==> config.mk <==
export PLATFORM = ihp-sg13g2
export DESIGN_NAME = microwave_sequencer_flat
export DESIGN_NICKNAME = d
export VERILOG_FILES = /design/src/rtl/microwave_sequencer_pkg.sv /design/src/rtl/microwave_sequencer_if.sv /design/src/rtl/microwave_sequencer_bcd_mmss_counter.sv /design/src/rtl/microwave_sequencer.sv /design/src/flat_wrapper.sv
export SDC_FILE = /design/constraint.sdc
export NUM_CORES = 1
export LEC_CHECK = 0
export CAP_MARGIN = 20
export CORE_MARGIN = 20
export CORE_UTILIZATION = 43
export CTS_CLUSTER_DIAMETER = 200
export DETAILED_ROUTE_END_ITERATION = 12
export DONT_BUFFER_PORTS = 1
export GPL_TIMING_DRIVEN = 0
export SETUP_SLACK_MARGIN = 0.4
export SYNTH_ARGS = -nofsm -noshare
export SYNTH_HDL_FRONTEND = slang
export SYNTH_SLANG_ARGS = --single-unit
==> constraint.sdc <==
create_clock -name clk -period 1.7 [get_ports clk]
set_input_delay 0.255 -clock clk [delete_from_list [all_inputs] [get_ports clk]]
set_output_delay 0.255 -clock clk [all_outputs]
set_load 0.03 [all_outputs]
==> src/rtl/microwave_sequencer_pkg.sv <==
// Shared types and constants for the microwave cycle sequencer:
// FSM state encoding, BCD digit width and the per-digit decrement helper.
package microwave_pkg;

    localparam int BCD_W = 4;
    localparam logic [BCD_W-1:0] BCD_NINE     = 4'd9;
    localparam logic [BCD_W-1:0] SEC_TENS_MAX = 4'd5;

    typedef enum logic [2:0] {
        ST_IDLE  = 3'd0,
        ST_ENTRY = 3'd1,
        ST_COOK  = 3'd2,
        ST_PAUSE = 3'd3,
        ST_DONE  = 3'd4
    } state_e;

    // Returns {borrow, new_digit}; a zero digit wraps to wrap_val and borrows.
    function automatic logic [BCD_W:0] bcd_digit_dec(input logic [BCD_W-1:0] digit,
                                                     input logic [BCD_W-1:0] wrap_val);
        logic [BCD_W:0] result;
        if (digit == {BCD_W{1'b0}}) begin
            result = {1'b1, wrap_val};
        end else begin
            result = {1'b0, digit - 4'd1};
        end
        return result;
    endfunction

endpackage

==> src/rtl/microwave_sequencer_if.sv <==
// Button/keypad/display bundle between the panel (master) and the sequencer (slave).
// The beep line exists only when MICROWAVE_BEEP_EN is defined.
interface microwave_sequencer_if;
    import microwave_pkg::*;

    logic             startn;
    logic             stopn;
    logic             clearn;
    logic             door_closed;
    logic             key_valid;
    logic [BCD_W-1:0] key_digit;
    logic             mag_on;
    logic [BCD_W-1:0] min_tens;
    logic [BCD_W-1:0] min_ones;
    logic [BCD_W-1:0] sec_tens;
    logic [BCD_W-1:0] sec_ones;
    logic [2:0]       state;
    logic             timer_done;
`ifdef MICROWAVE_BEEP_EN
    logic             beep;
`endif

    modport master (
        output startn, stopn, clearn, door_closed, key_valid, key_digit,
        input  mag_on, min_tens, min_ones, sec_tens, sec_ones, state, timer_done
`ifdef MICROWAVE_BEEP_EN
        , input beep
`endif
    );

    modport slave (
        input  startn, stopn, clearn, door_closed, key_valid, key_digit,
        output mag_on, min_tens, min_ones, sec_tens, sec_ones, state, timer_done
`ifdef MICROWAVE_BEEP_EN
        , output beep
`endif
    );

endinterface

==> src/rtl/microwave_sequencer_bcd_mmss_counter.sv <==
// Four-digit MM:SS BCD register: clear, keypad shift-in and borrow-chained decrement.
// Seconds tens wrap to 5, so raw entries such as 0:90 still count down one per tick.
module bcd_mmss_counter
    import microwave_pkg::*;
(
    input  logic             clk,
    input  logic             resetn,
    input  logic             i_clr,
    input  logic             i_shift,
    input  logic [BCD_W-1:0] i_digit,
    input  logic             i_dec,
    output logic [BCD_W-1:0] o_min_tens,
    output logic [BCD_W-1:0] o_min_ones,
    output logic [BCD_W-1:0] o_sec_tens,
    output logic [BCD_W-1:0] o_sec_ones,
    output logic             o_zero,
    output logic             o_last
);

    logic [BCD_W-1:0] r_min_tens, r_min_ones, r_sec_tens, r_sec_ones;
    logic [BCD_W-1:0] w_min_tens_dec, w_min_ones_dec, w_sec_tens_dec, w_sec_ones_dec;
    logic             w_borrow_so, w_borrow_st, w_borrow_mo;

    assign {w_borrow_so, w_sec_ones_dec} = bcd_digit_dec(r_sec_ones, BCD_NINE);
    assign {w_borrow_st, w_sec_tens_dec} = w_borrow_so ? bcd_digit_dec(r_sec_tens, SEC_TENS_MAX)
                                                       : {1'b0, r_sec_tens};
    assign {w_borrow_mo, w_min_ones_dec} = w_borrow_st ? bcd_digit_dec(r_min_ones, BCD_NINE)
                                                       : {1'b0, r_min_ones};
    assign w_min_tens_dec = w_borrow_mo ? (r_min_tens - 4'd1) : r_min_tens;

    // Digit register: clear beats shift beats decrement.
    always_ff @(posedge clk or negedge resetn) begin
        if (!resetn) begin
            r_min_tens <= 4'd0;
            r_min_ones <= 4'd0;
            r_sec_tens <= 4'd0;
            r_sec_ones <= 4'd0;
        end else if (i_clr) begin
            r_min_tens <= 4'd0;
            r_min_ones <= 4'd0;
            r_sec_tens <= 4'd0;
            r_sec_ones <= 4'd0;
        end else if (i_shift) begin
            r_min_tens <= r_min_ones;
            r_min_ones <= r_sec_tens;
            r_sec_tens <= r_sec_ones;
            r_sec_ones <= i_digit;
        end else if (i_dec) begin
            r_min_tens <= w_min_tens_dec;
            r_min_ones <= w_min_ones_dec;
            r_sec_tens <= w_sec_tens_dec;
            r_sec_ones <= w_sec_ones_dec;
        end else begin
            r_min_tens <= r_min_tens;
            r_min_ones <= r_min_ones;
            r_sec_tens <= r_sec_tens;
            r_sec_ones <= r_sec_ones;
        end
    end

    assign o_min_tens = r_min_tens;
    assign o_min_ones = r_min_ones;
    assign o_sec_tens = r_sec_tens;
    assign o_sec_ones = r_sec_ones;
    assign o_zero = ({r_min_tens, r_min_ones, r_sec_tens, r_sec_ones} == 16'h0000);
    assign o_last = ({r_min_tens, r_min_ones, r_sec_tens, r_sec_ones} == 16'h0001);

endmodule

==> src/rtl/microwave_sequencer.sv <==
// Microwave cooking sequencer: button edge detection, cooking FSM, tick prescaler.
// Define MICROWAVE_BEEP_EN to add the end-of-cycle beep output and its tick counter.
module microwave_sequencer
    import microwave_pkg::*;
#(
    parameter int TICK_DIV = 100
`ifdef MICROWAVE_BEEP_EN
    ,
    parameter int BEEP_SECS = 3
`endif
) (
    input logic                 clk,
    input logic                 resetn,
    microwave_sequencer_if.slave bus
);

    localparam int PRESC_W = $clog2(TICK_DIV);
    localparam logic [PRESC_W-1:0] PRESC_LAST = PRESC_W'(TICK_DIV - 1);

    state_e             r_state, w_state_nxt;
    logic               r_startn_q, r_stopn_q, r_clearn_q, r_door_q;
    logic [PRESC_W-1:0] r_presc;
    logic               r_timer_done;
    logic               w_start_ev, w_stop_ev, w_clear_ev, w_door_open_ev, w_key_ok;
    logic               w_tick, w_clr, w_shift, w_dec, w_done_nxt, w_presc_run, w_presc_clr;
    logic               w_zero, w_last;
    logic [BCD_W-1:0]   w_min_tens, w_min_ones, w_sec_tens, w_sec_ones;

    assign w_start_ev     = r_startn_q  & ~bus.startn;
    assign w_stop_ev      = r_stopn_q   & ~bus.stopn;
    assign w_clear_ev     = r_clearn_q  & ~bus.clearn;
    assign w_door_open_ev = r_door_q    & ~bus.door_closed;
    assign w_key_ok       = bus.key_valid && (bus.key_digit <= BCD_NINE);
    assign w_tick         = (r_presc == PRESC_LAST);
    assign w_presc_clr    = (w_state_nxt == ST_IDLE) || (w_state_nxt == ST_ENTRY);

    // Input history for press/door-open edge detection.
    always_ff @(posedge clk or negedge resetn) begin
        if (!resetn) begin
            r_startn_q <= 1'b1;
            r_stopn_q  <= 1'b1;
            r_clearn_q <= 1'b1;
            r_door_q   <= 1'b1;
        end else begin
            r_startn_q <= bus.startn;
            r_stopn_q  <= bus.stopn;
            r_clearn_q <= bus.clearn;
            r_door_q   <= bus.door_closed;
        end
    end

    // State, prescaler and done-pulse registers.
    always_ff @(posedge clk or negedge resetn) begin
        if (!resetn) begin
            r_state      <= ST_IDLE;
            r_presc      <= {PRESC_W{1'b0}};
            r_timer_done <= 1'b0;
        end else begin
            r_state      <= w_state_nxt;
            r_timer_done <= w_done_nxt;
            if (w_presc_clr) begin
                r_presc <= {PRESC_W{1'b0}};
            end else if (w_presc_run) begin
                r_presc <= w_tick ? {PRESC_W{1'b0}} : (r_presc + PRESC_W'(1));
            end else begin
                r_presc <= r_presc;
            end
        end
    end

    // Next-state and datapath controls; priority clear > stop > door > start > key.
    always_comb begin
        w_state_nxt = r_state;
        w_clr       = 1'b0;
        w_shift     = 1'b0;
        w_dec       = 1'b0;
        w_done_nxt  = 1'b0;
        w_presc_run = 1'b0;
        case (r_state)
            ST_IDLE, ST_ENTRY: begin
                if (w_clear_ev) begin
                    w_clr       = 1'b1;
                    w_state_nxt = ST_IDLE;
                end else if (w_stop_ev) begin
                    w_state_nxt = r_state;
                end else if (w_start_ev && bus.door_closed && !w_zero) begin
                    w_state_nxt = ST_COOK;
                end else if (w_key_ok) begin
                    w_shift     = 1'b1;
                    w_state_nxt = ST_ENTRY;
                end else begin
                    w_state_nxt = r_state;
                end
            end
            ST_COOK: begin
                if (w_clear_ev) begin
                    w_clr       = 1'b1;
                    w_state_nxt = ST_IDLE;
                end else if (w_stop_ev || !bus.door_closed) begin
                    w_state_nxt = ST_PAUSE;
                end else begin
                    w_presc_run = 1'b1;
                    w_dec       = w_tick;
                    if (w_tick && w_last) begin
                        w_state_nxt = ST_DONE;
                        w_done_nxt  = 1'b1;
                    end else begin
                        w_state_nxt = ST_COOK;
                    end
                end
            end
            ST_PAUSE: begin
                if (w_clear_ev || w_stop_ev) begin
                    w_clr       = 1'b1;
                    w_state_nxt = ST_IDLE;
                end else if (w_start_ev && bus.door_closed) begin
                    w_state_nxt = ST_COOK;
                end else begin
                    w_state_nxt = ST_PAUSE;
                end
            end
            ST_DONE: begin
`ifdef MICROWAVE_BEEP_EN
                w_presc_run = 1'b1;
`endif
                if (w_clear_ev || w_stop_ev || w_start_ev || w_door_open_ev) begin
                    w_clr       = 1'b1;
                    w_state_nxt = ST_IDLE;
                end else if (w_key_ok) begin
                    w_shift     = 1'b1;
                    w_state_nxt = ST_ENTRY;
                end else begin
                    w_state_nxt = ST_DONE;
                end
            end
            default: begin
                w_clr       = 1'b1;
                w_state_nxt = ST_IDLE;
            end
        endcase
    end

    bcd_mmss_counter u_counter (
        .clk        (clk),
        .resetn     (resetn),
        .i_clr      (w_clr),
        .i_shift    (w_shift),
        .i_digit    (bus.key_digit),
        .i_dec      (w_dec),
        .o_min_tens (w_min_tens),
        .o_min_ones (w_min_ones),
        .o_sec_tens (w_sec_tens),
        .o_sec_ones (w_sec_ones),
        .o_zero     (w_zero),
        .o_last     (w_last)
    );

`ifdef MICROWAVE_BEEP_EN
    localparam int BEEP_W = $clog2(BEEP_SECS + 1);
    logic              r_beep;
    logic [BEEP_W-1:0] r_beep_cnt;

    // Alarm: set on entry to DONE, dropped after BEEP_SECS ticks or on leaving DONE.
    always_ff @(posedge clk or negedge resetn) begin
        if (!resetn) begin
            r_beep     <= 1'b0;
            r_beep_cnt <= {BEEP_W{1'b0}};
        end else if (w_state_nxt != ST_DONE) begin
            r_beep     <= 1'b0;
            r_beep_cnt <= {BEEP_W{1'b0}};
        end else if (r_state != ST_DONE) begin
            r_beep     <= 1'b1;
            r_beep_cnt <= {BEEP_W{1'b0}};
        end else if (r_beep && w_tick) begin
            if (r_beep_cnt == BEEP_W'(BEEP_SECS - 1)) begin
                r_beep <= 1'b0;
            end else begin
                r_beep_cnt <= r_beep_cnt + BEEP_W'(1);
            end
        end else begin
            r_beep     <= r_beep;
            r_beep_cnt <= r_beep_cnt;
        end
    end

    assign bus.beep = r_beep;
`endif

    assign bus.mag_on     = (r_state == ST_COOK) && bus.door_closed;
    assign bus.state      = r_state;
    assign bus.timer_done = r_timer_done;
    assign bus.min_tens   = w_min_tens;
    assign bus.min_ones   = w_min_ones;
    assign bus.sec_tens   = w_sec_tens;
    assign bus.sec_ones   = w_sec_ones;

endmodule

==> src/flat_wrapper.sv <==
// flat-port wrapper written by rule: the top's interface ports become plain ports
module microwave_sequencer_flat import microwave_pkg::*;
#(
    parameter int TICK_DIV = 100

)
  (clk, resetn, bus_startn, bus_stopn, bus_clearn, bus_door_closed, bus_key_valid, bus_key_digit, bus_mag_on, bus_min_tens, bus_min_ones, bus_sec_tens, bus_sec_ones, bus_state, bus_timer_done);
  microwave_sequencer_if bus_i ();
  input logic clk;
  input logic resetn;
  input wire logic [$bits(bus_i.startn)-1:0] bus_startn;
  input wire logic [$bits(bus_i.stopn)-1:0] bus_stopn;
  input wire logic [$bits(bus_i.clearn)-1:0] bus_clearn;
  input wire logic [$bits(bus_i.door_closed)-1:0] bus_door_closed;
  input wire logic [$bits(bus_i.key_valid)-1:0] bus_key_valid;
  input wire logic [$bits(bus_i.key_digit)-1:0] bus_key_digit;
  output wire logic [$bits(bus_i.mag_on)-1:0] bus_mag_on;
  output wire logic [$bits(bus_i.min_tens)-1:0] bus_min_tens;
  output wire logic [$bits(bus_i.min_ones)-1:0] bus_min_ones;
  output wire logic [$bits(bus_i.sec_tens)-1:0] bus_sec_tens;
  output wire logic [$bits(bus_i.sec_ones)-1:0] bus_sec_ones;
  output wire logic [$bits(bus_i.state)-1:0] bus_state;
  output wire logic [$bits(bus_i.timer_done)-1:0] bus_timer_done;
  assign bus_i.startn = bus_startn;
  assign bus_i.stopn = bus_stopn;
  assign bus_i.clearn = bus_clearn;
  assign bus_i.door_closed = bus_door_closed;
  assign bus_i.key_valid = bus_key_valid;
  assign bus_i.key_digit = bus_key_digit;
  assign bus_mag_on = bus_i.mag_on;
  assign bus_min_tens = bus_i.min_tens;
  assign bus_min_ones = bus_i.min_ones;
  assign bus_sec_tens = bus_i.sec_tens;
  assign bus_sec_ones = bus_i.sec_ones;
  assign bus_state = bus_i.state;
  assign bus_timer_done = bus_i.timer_done;
  microwave_sequencer #(.TICK_DIV(TICK_DIV)) u_core (.clk(clk), .resetn(resetn), .bus(bus_i));
endmodule
==> results of run 1 <==
[final cells by class]
type | count | area (sq um) | share of cell area
Sequential cell | 31 | 1550 | 0.372
Inverter | 20 | 109 | 0.0261
Clock inverter | 1 | 5.44 | 0.00130
Clock buffer | 14 | 167 | 0.0399
Timing Repair Buffer | 32 | 377 | 0.0903
Buffer | 8 | 169 | 0.0404
Multi-Input combinational cell | 171 | 1800 | 0.430
[Yosys cell counts, drive strengths merged]
cell type and count:
a221oi 8, nand4 2, and2 7, nand2b 6, nor2 28, a22oi 14, dfrbpq 31, xor2 3
or2 4, a21oi 13, o21ai 13, nor4 11, a21o 1, buf 8, inv 20, nand3 13
and3 2, nor2b 6, nand2 24, or4 2, nand3b 1, nor3 7, mux2 2, or3 1
xnor2 1, and4 2
[logic make-up after synthesis]
group	after synthesis	synth area share
buffers and inverters	28	0.0736
XOR/XNOR	4	0.0165
flip-flops	31	0.431
multiplexers	2	0.0103
AND/OR/NAND/NOR	116	0.321
AO/OA/AOI/OAI	49	0.149
[per-stage QoR]
stage	cell area, sq um	power, W	hold WS (ns)
after CTS	4140	0.00236	0.0664
final	4180	0.00238	0.0757
after detailed placement	3580	0.00182	0.308
after global placement	3550	0.00180	0.302
after floorplan	3550	0.00169	0.290
after global routing	4180	0.00250	0.0447
[per-layer routing]
metal | vias up | track usage | wire length [um]
Metal1 | 930 | - | -
Metal2 | 809 | 0.149 | 3740
Metal3 | 57 | 0.102 | 3390
Metal4 | 0 | 0.00220 | 282
Metal5 | - | 0 | 0
[worst max path at each step]
stage	slack, ns	cells after the start	to	start
CTS	0.27	8	u_core.u_counter.o_min_ones[3]	u_core.u_counter.o_min_ones[1]
global placement	0.20	8	u_core.u_counter.o_min_ones[3]	u_core.u_counter.o_sec_tens[3]
finish	0.19	12	u_core.u_counter.o_min_tens[3]	u_core.u_counter.o_min_ones[1]
detailed placement	-0.01	10	u_core.u_counter.o_min_tens[1]	bus_clearn
floorplan	0.40	8	u_core.u_counter.o_min_tens[3]	u_core.u_counter.o_sec_tens[3]
global route	0.09	9	u_core.u_counter.o_min_tens[1]	u_core.u_counter.o_min_ones[1]
[power groups by stage]
stage	registers [W]	logic [W]	clock network, W
2_1_floorplan	0.00137	0.000317	0
3_3_place_gp	0.00143	0.000376	0
3_5_place_dp	0.00143	0.000386	0
4_1_cts	0.00142	0.000511	0.000427
5_1_grt	0.00144	0.000598	0.000464
6_report	0.00142	0.000548	0.000413
[state kept, by name, indices dropped and copies added (netlist names)]
name,flops
u_core.r_presc,7
u_core.u_counter.o_min_ones,4
u_core.u_counter.o_min_tens,4
u_core.u_counter.o_sec_ones,4
u_core.u_counter.o_sec_tens,4
u_core.bus.state,3
u_core.bus.timer_done,1
u_core.r_clearn_q,1
u_core.r_door_q,1
u_core.r_startn_q,1
u_core.r_stopn_q,1
[timing repair]
item | CTS | global route
pin swaps | 21 | 12
setup endpoints to repair | 25 | 24
resized for setup | 27 | 9
setup buffers | 27 | 1
==> results list, run 1 <==
- Number of cells after detailed placement: about 230
- The worst setup path is of the reg -> reg kind.
- Synth Register Bits: 31
- Unrepaired setup endpoints after global routing: yes
* Global-route wire length before repair: 11700 um
- Max-slew violations: 0
* Maximum Capacitance Violations: 0
* Number of nets in the final layout: 284
- Cell-internal power: roughly 0.0017 W
- Top post-synthesis cells by area: dfrbpq_1, nor2_1, nand2_1
- Fill cells in the final layout number 441.
- The H-tree was split into 3 levels.
* DRC: 0
- Data required time of the worst path: around 1.8 ns
* Startpoint type of the worst setup path: register
* Drt total wl: 7410 um
* Sequential share of power: 0.596
- Leading area contributor after synthesis: dfrbpq_1
* Initial antenna violation count: 0
* Most frequent standard cell in the layout excluding fill and tap cells: buf_1
- The repair_antennas step left the layout with diodes totalling 0.
* Peak clock frequency supported by timing: roughly 660 MHz
- Fraction of power spent switching nets: 0.301
* Critical Path Slowest Stage Cell: dfrbpq_2
- Data arrival time at the worst-slack endpoint: 1.62 ns
* Total Die Area: 17000 sq um
- Reg2Reg Setup Slack: 0.19 ns
- In this run the clock root is driven by a buf_4.
- Num ports: 32
- The worst hold path begins at bus_startn.
- Final Non-Filler Cells: 277
- For this run, the register share of the synthesized area comes to 0.431.
* Yosys warns: 1
- Number of tap instances: 0
* LEAKAGE: 253 nW
- Across all layers, the routed design uses 1796 vias.
- At the pin with the least slew margin, the transition time is 0.310 ns.
* Kind of cell with the highest combined delay on the critical path: buffers and inverters
- Accumulated negative setup slack: 0 ns
* R2R depth: 12
* Routed wirelength normalized by instance count: 26.8 um
* Path category of the worst min-delay check: in -> reg
* Area inside the core boundary: 7850 sq um
- Count of buffers from port buffering: 0
* Critical R2R Launch: u_core.u_counter.o_min_ones[1]
- For hold timing, the worst endpoint is u_core.r_startn_q.
- Fraction of layout instances using a drive strength above 1: 0.278
- The average instance in the mapped netlist occupies 15.3 sq um.
- DR vias/cell: around 6.5
- Detailed Route Iter0 Violations: around 120
- Entering global routing, the biggest net connects 32 pins.
* Outcome: complete, no violations
- Latest clock arrival within the worst-skew pair: around 0.23 ns
* Synth Cell Area: 3530 sq um
- Slowest cell delay on critical path: between 0.2 and 0.3 ns
* Clock share of power: 0.174
- Along the worst path, the maximum fanout reaches 7.
- Cell-by-cell listing of the critical path: nor4_2 > buf_1 > buf_1 > buf_1 > buf_2 > buf_2 > nand2_2 > nor4_2 > buf_2 > nand3_1 > a22oi_1 > a221oi_1
* Power dissipated by switching net loads: 0.000717 W
* Critical Path Sink Type: register
- The detail route stage leaves a number of antenna-violating nets equal to 0.
* Max-slew headroom at the worst pin: 0.876
- The number of global-route vias before repair came to 1825.
- The clock passes through at most 2 buffers.
- End of the worst register-to-register path: u_core.u_counter.o_min_tens[3]
* Synth-to-layout area growth: 18.5%
- Number of buffers inserted for hold repair after clock tree synthesis: 0
- Worst hold path stage count: 1
- At the end of the flow the core is filled with cells to 0.533.
- Combined global-route utilization of all metal layers: 0.0619
* Leading cell types in the layout, fill and taps excluded: buf_1, nor2_1, inv_1
- The die is between 100 and 150 um wide.
- Post-route clock skew: approximately 0.0087 ns
- The number of nets handed over by synthesis was 241.
* Clock tree from TritonCTS: done
- For this design the ratio of total power to cell area is ~570 nW/um^2.
* Total number of clock tree sinks: 31
- Clock Pin Slew Worst Setup and Hold Paths: 0.04 ns
- Setup violations, final: 0
* First-pass iteration count of the detailed router: 4
- Unique cell type count in the Yosys netlist: 37
* Pins over their fanout limit: 0
- Clock tree synthesis inserted a total of 9 buffers.
- Overall overflow remaining after global route: 0
- Counting every instance in the synthesized netlist gives 230.
* Proportion of netlist area held by the largest area contributor: 0.431
* Final period utilization: 0.889
- Buffers and inverters on the worst path: 6
- After layout, the minimum clock period comes to approximately 1.5 ns.
- For this configuration, the core starts out at a cell density of 0.450.
- OpenSTA, run right after detailed placement, puts the worst setup slack at -0.0134 ns.
* Post-route worst setup slack: 0.189 ns
* Share of power burned in combinational logic: 0.230
- Final Hold Vio Count: 0
* Height of the chip: 131 um
- Global placer's final weighted congestion: 0.524
- The worst-case IR drop observed on VDD is 0.00433 V.
* Half-perimeter wire length after detailed placement: a little under 5000 um
- After floorplanning, the core was divided into 23 placement rows.
(Power assumes the default switching activity.)
==> run 2, diff against run 1 <==
Settings changed: HOLD_SLACK_MARGIN set to 0.02, REMOVE_ABC_BUFFERS set to 1.
==> results list, run 2 (synthesized netlist as in run 1, its figures left out) <==
- The run finished with clean final reports.
- The final wirelength is 7150 um (-3.5%).
* Count of buffers from port buffering: 0 (unchanged)
- The TritonCTS buffer count was 9 (unchanged).
- The number of flip-flops in the largest register is 7 (unchanged).
- Number of cells after detailed placement: 229 (-2.1%)
* Maximum Capacitance Violations: 0 (unchanged)
- Clock tree from TritonCTS: done
* Post-route worst setup slack: 0.218 ns (+0.0287 ns)
* Number of buffers inserted for hold repair after clock tree synthesis: 0 (unchanged)
- The number of vias in the routed layout came to 1806 (+0.56%).
* Final Non-Filler Cells: 277 (unchanged)
- The pin count of the biggest net entering global routing was 32 (unchanged).
- The number of buffer and inverter instances along the worst setup path is 3 (-3).
- The critical path required time was 1.78 ns (-0.02 ns).
* Metal3 Routed Length: 3150 um (-7.3%)
- Final period utilization: 0.872 (-0.0169)
- First-pass iteration count of the detailed router: 4 (unchanged)
- The cell depth of the worst hold path came to 1 (unchanged).
* Total routed wire length on the Metal2 layer: 3810 um (+2.1%)
- Accumulated negative setup slack: 0 ns (unchanged)
- Peak clock frequency supported by timing: 675 MHz (+1.9%)
- For hold timing, the worst endpoint is u_core.r_startn_q.
- Transition time of the tightest slew-check pin: 0.320 ns (+0.00978 ns)
* WL Metal4: 172 um (-39%)
* Post-layout util: 0.520 (-0.0127)
- The maximum clock skew at final layout was 0.00598 ns (-0.00268 ns).
- Final ANT Viol Nets: 0 (unchanged)
- Slowest cell delay on critical path: 0.25 ns (about the same)
* Latest clock arrival within the worst-skew pair: 0.23 ns (about the same)
- The final weighted congestion in routability-driven placement came to 0.499 (-4.8%).
- Register name with the most flops: u_core.r_presc
- The net count of the finished layout was 289 (+1.8%).
- Sequential standard cell area: 1550 sq um (unchanged)
- The top-level port count was 32 (unchanged).
- Path category of the worst min-delay check: in -> reg
* Antenna Diode Count: 0 (unchanged)
- The worst hold margin is 0.0760 ns (+0.000267 ns).
- Number of tap instances: 0 (unchanged)
- Launch point of the worst hold path: bus_startn
* Worst setup path class: reg -> reg
- CTS placed an instance of buf_4 at the clock tree root.
* Worst supply voltage drop on vdd: 0.00427 V (-1.3%)
- Critical Path Sink Type: register
* Count of fill cells added during filler insertion: 454 (+2.9%)
- The average wire length per cell after detail routing is 25.8 um (-3.5%).
- The number of max-fanout violations in the final report is 0 (unchanged).
- The die outline height came to 131 um (unchanged).
* Clock Pin Slew Worst Setup and Hold Paths: 0.04 ns (about the same)
- Max Buffers Root-to-Sink: 2 (unchanged)
* Global-route wire length before repair: 11100 um (-5.1%)
* Pwr Density: 565 nW/um^2 (-0.88%)
- Total Die Area: 17000 sq um (unchanged)
* Half-perimeter wire length after detailed placement: 4750 um (-3.9%)
- R2R depth: 8 (-4)
- The initial core utilization was 0.450 (unchanged).
- Setup repair after global routing could not meet its margin everywhere.
- DR vias/cell: 6.52 (+0.56%)
- Worst setup timing slack at the placement stage: -0.231 ns (-0.217 ns)
- Leaving out fill and tap cells, the most frequent cell in the layout is buf_1.
* Detailed Route Iter0 Violations: 104 (-14%)
- The highest metal layer carrying signal wires in the routed design is Metal5.
- The worst setup path is launched from a register.
* End of the worst register-to-register path: u_core.u_counter.o_min_ones[3]
* Max-slew violations: 0 (unchanged)
- Total number of clock tree sinks: 31 (unchanged)
- The number of endpoints with negative hold slack in the final report came to 0 (unchanged).
* Reg2Reg Setup Slack: 0.22 ns (+0.03 ns)
- The signal on the critical path passes through nor4_2 > and4_1 > a21o_2 > a221oi_1 > buf_2 > buf_8 > buf_8 > a221oi_1.
- The aggregate global routing overflow is 0 (unchanged).
* Combined global-route utilization of all metal layers: 0.0581 (-0.00377)
- The horizontal extent of the die is 131 um (unchanged).
- In this design, the largest share of critical-path delay is due to simple AND/OR/NAND/NOR gates.
- Number of levels the H-tree was split into: 3 (unchanged)
- Vias in the first global route: 1743 (-4.5%)
- Compared with the post-synthesis result, the final layout area differs by 15.6%.
* Fraction of layout instances using a drive strength above 1: 0.267 (-0.0108)
- Data arrival time at the worst-slack endpoint: 1.56 ns (-0.06 ns)
* Setup violations, final: 0 (unchanged)
* Area of the multi-input gates: 1810 sq um (+0.40%)
- Area inside the core boundary: 7850 sq um (unchanged)
* Max FO, Critical Path: 6 (-1)
- The static power due to leakage is 255 nW (+0.60%).
- DRC: 0 (unchanged)
* Row count: 23 (unchanged)
* Leading cell types in the layout, fill and taps excluded: buf_1, nor2_1, inv_1
- The relative slew slack is 0.873 (-0.00390).
* Initial antenna violation count: 0 (unchanged)
- The worst register-to-register path begins at u_core.u_counter.o_sec_tens[0].
* Critical Path Slowest Stage Cell: dfrbpq_2
- Final min period: 1.48 ns (-0.0287 ns)
[run 2: cell count changes in the layout (fill, tap and decap cells not counted), moves of 2 or more]
cell,delta
nor2b_2,+2
buf_16,-3
nor2b_1,-2
buf_1,+4
a21oi_1,+2
a21oi_2,-2
[run 2: what timing repair did]
action	CTS	global route
pin swaps	22	16
setup buffers	29	9
gates resized for setup	37	16
endpoints found under the setup margin	27	25
[run 2: metrics by stage]
step	cell area [sq um]	total power (W)
2_1_floorplan	3380	0.00165
3_3_place_gp	3380	0.00176
3_5_place_dp	3430	0.00177
4_1_cts	3920	0.00226
5_1_grt	4080	0.00241
6_report	4080	0.00230
[run 2: metal layers]
metal,vias to the layer above,track usage
Metal5,-,0
Metal4,3,0.00110
Metal3,42,0.0916
Metal2,828,0.147
Metal1,933,-
[run 2: cell type report]
class,instances,area share
multi-input cells,171,0.443
flip-flops and latches,31,0.381
repair buffers,45,0.117
clock buffers,9,0.0320
inverters,20,0.0267
clock inverters,1,0.00133
[run 2: worst max path at each step]
stage	from	endpoint	slack, ns	cells after the start
after floorplan	u_core.u_counter.o_sec_tens[0]	u_core.u_counter.o_min_ones[1]	-0.17	6
after CTS	u_core.u_counter.o_sec_tens[2]	u_core.u_counter.o_sec_tens[2]	0.25	8
after global routing	u_core.u_counter.o_min_ones[0]	u_core.u_counter.o_sec_tens[2]	0.13	8
after global placement	u_core.u_counter.o_sec_tens[0]	u_core.u_counter.o_min_ones[1]	-0.63	6
after detailed placement	u_core.u_counter.o_sec_ones[0]	u_core.u_counter.o_min_tens[1]	-0.23	8
final	u_core.u_counter.o_sec_tens[0]	u_core.u_counter.o_min_ones[3]	0.22	8
[run 2: report_power, final]
part	internal (W)	total (W)	switching, W
Combinational	0.000245	0.000518	0.000273
Sequential	0.00117	0.00141	0.000241
Clock	0.000195	0.000371	0.000176
Total	0.00161	0.00230	0.000689
[run 2: worst reg2reg max path, stage by stage, from the launching register on]
cell and delay, ns:
dfrbpq_2 0.25, nor4_2 0.19, and4_1 0.22, a21o_2 0.13
a221oi_1 0.09, buf_2 0.12, buf_8 0.08, buf_8 0.07
a221oi_1 0.17
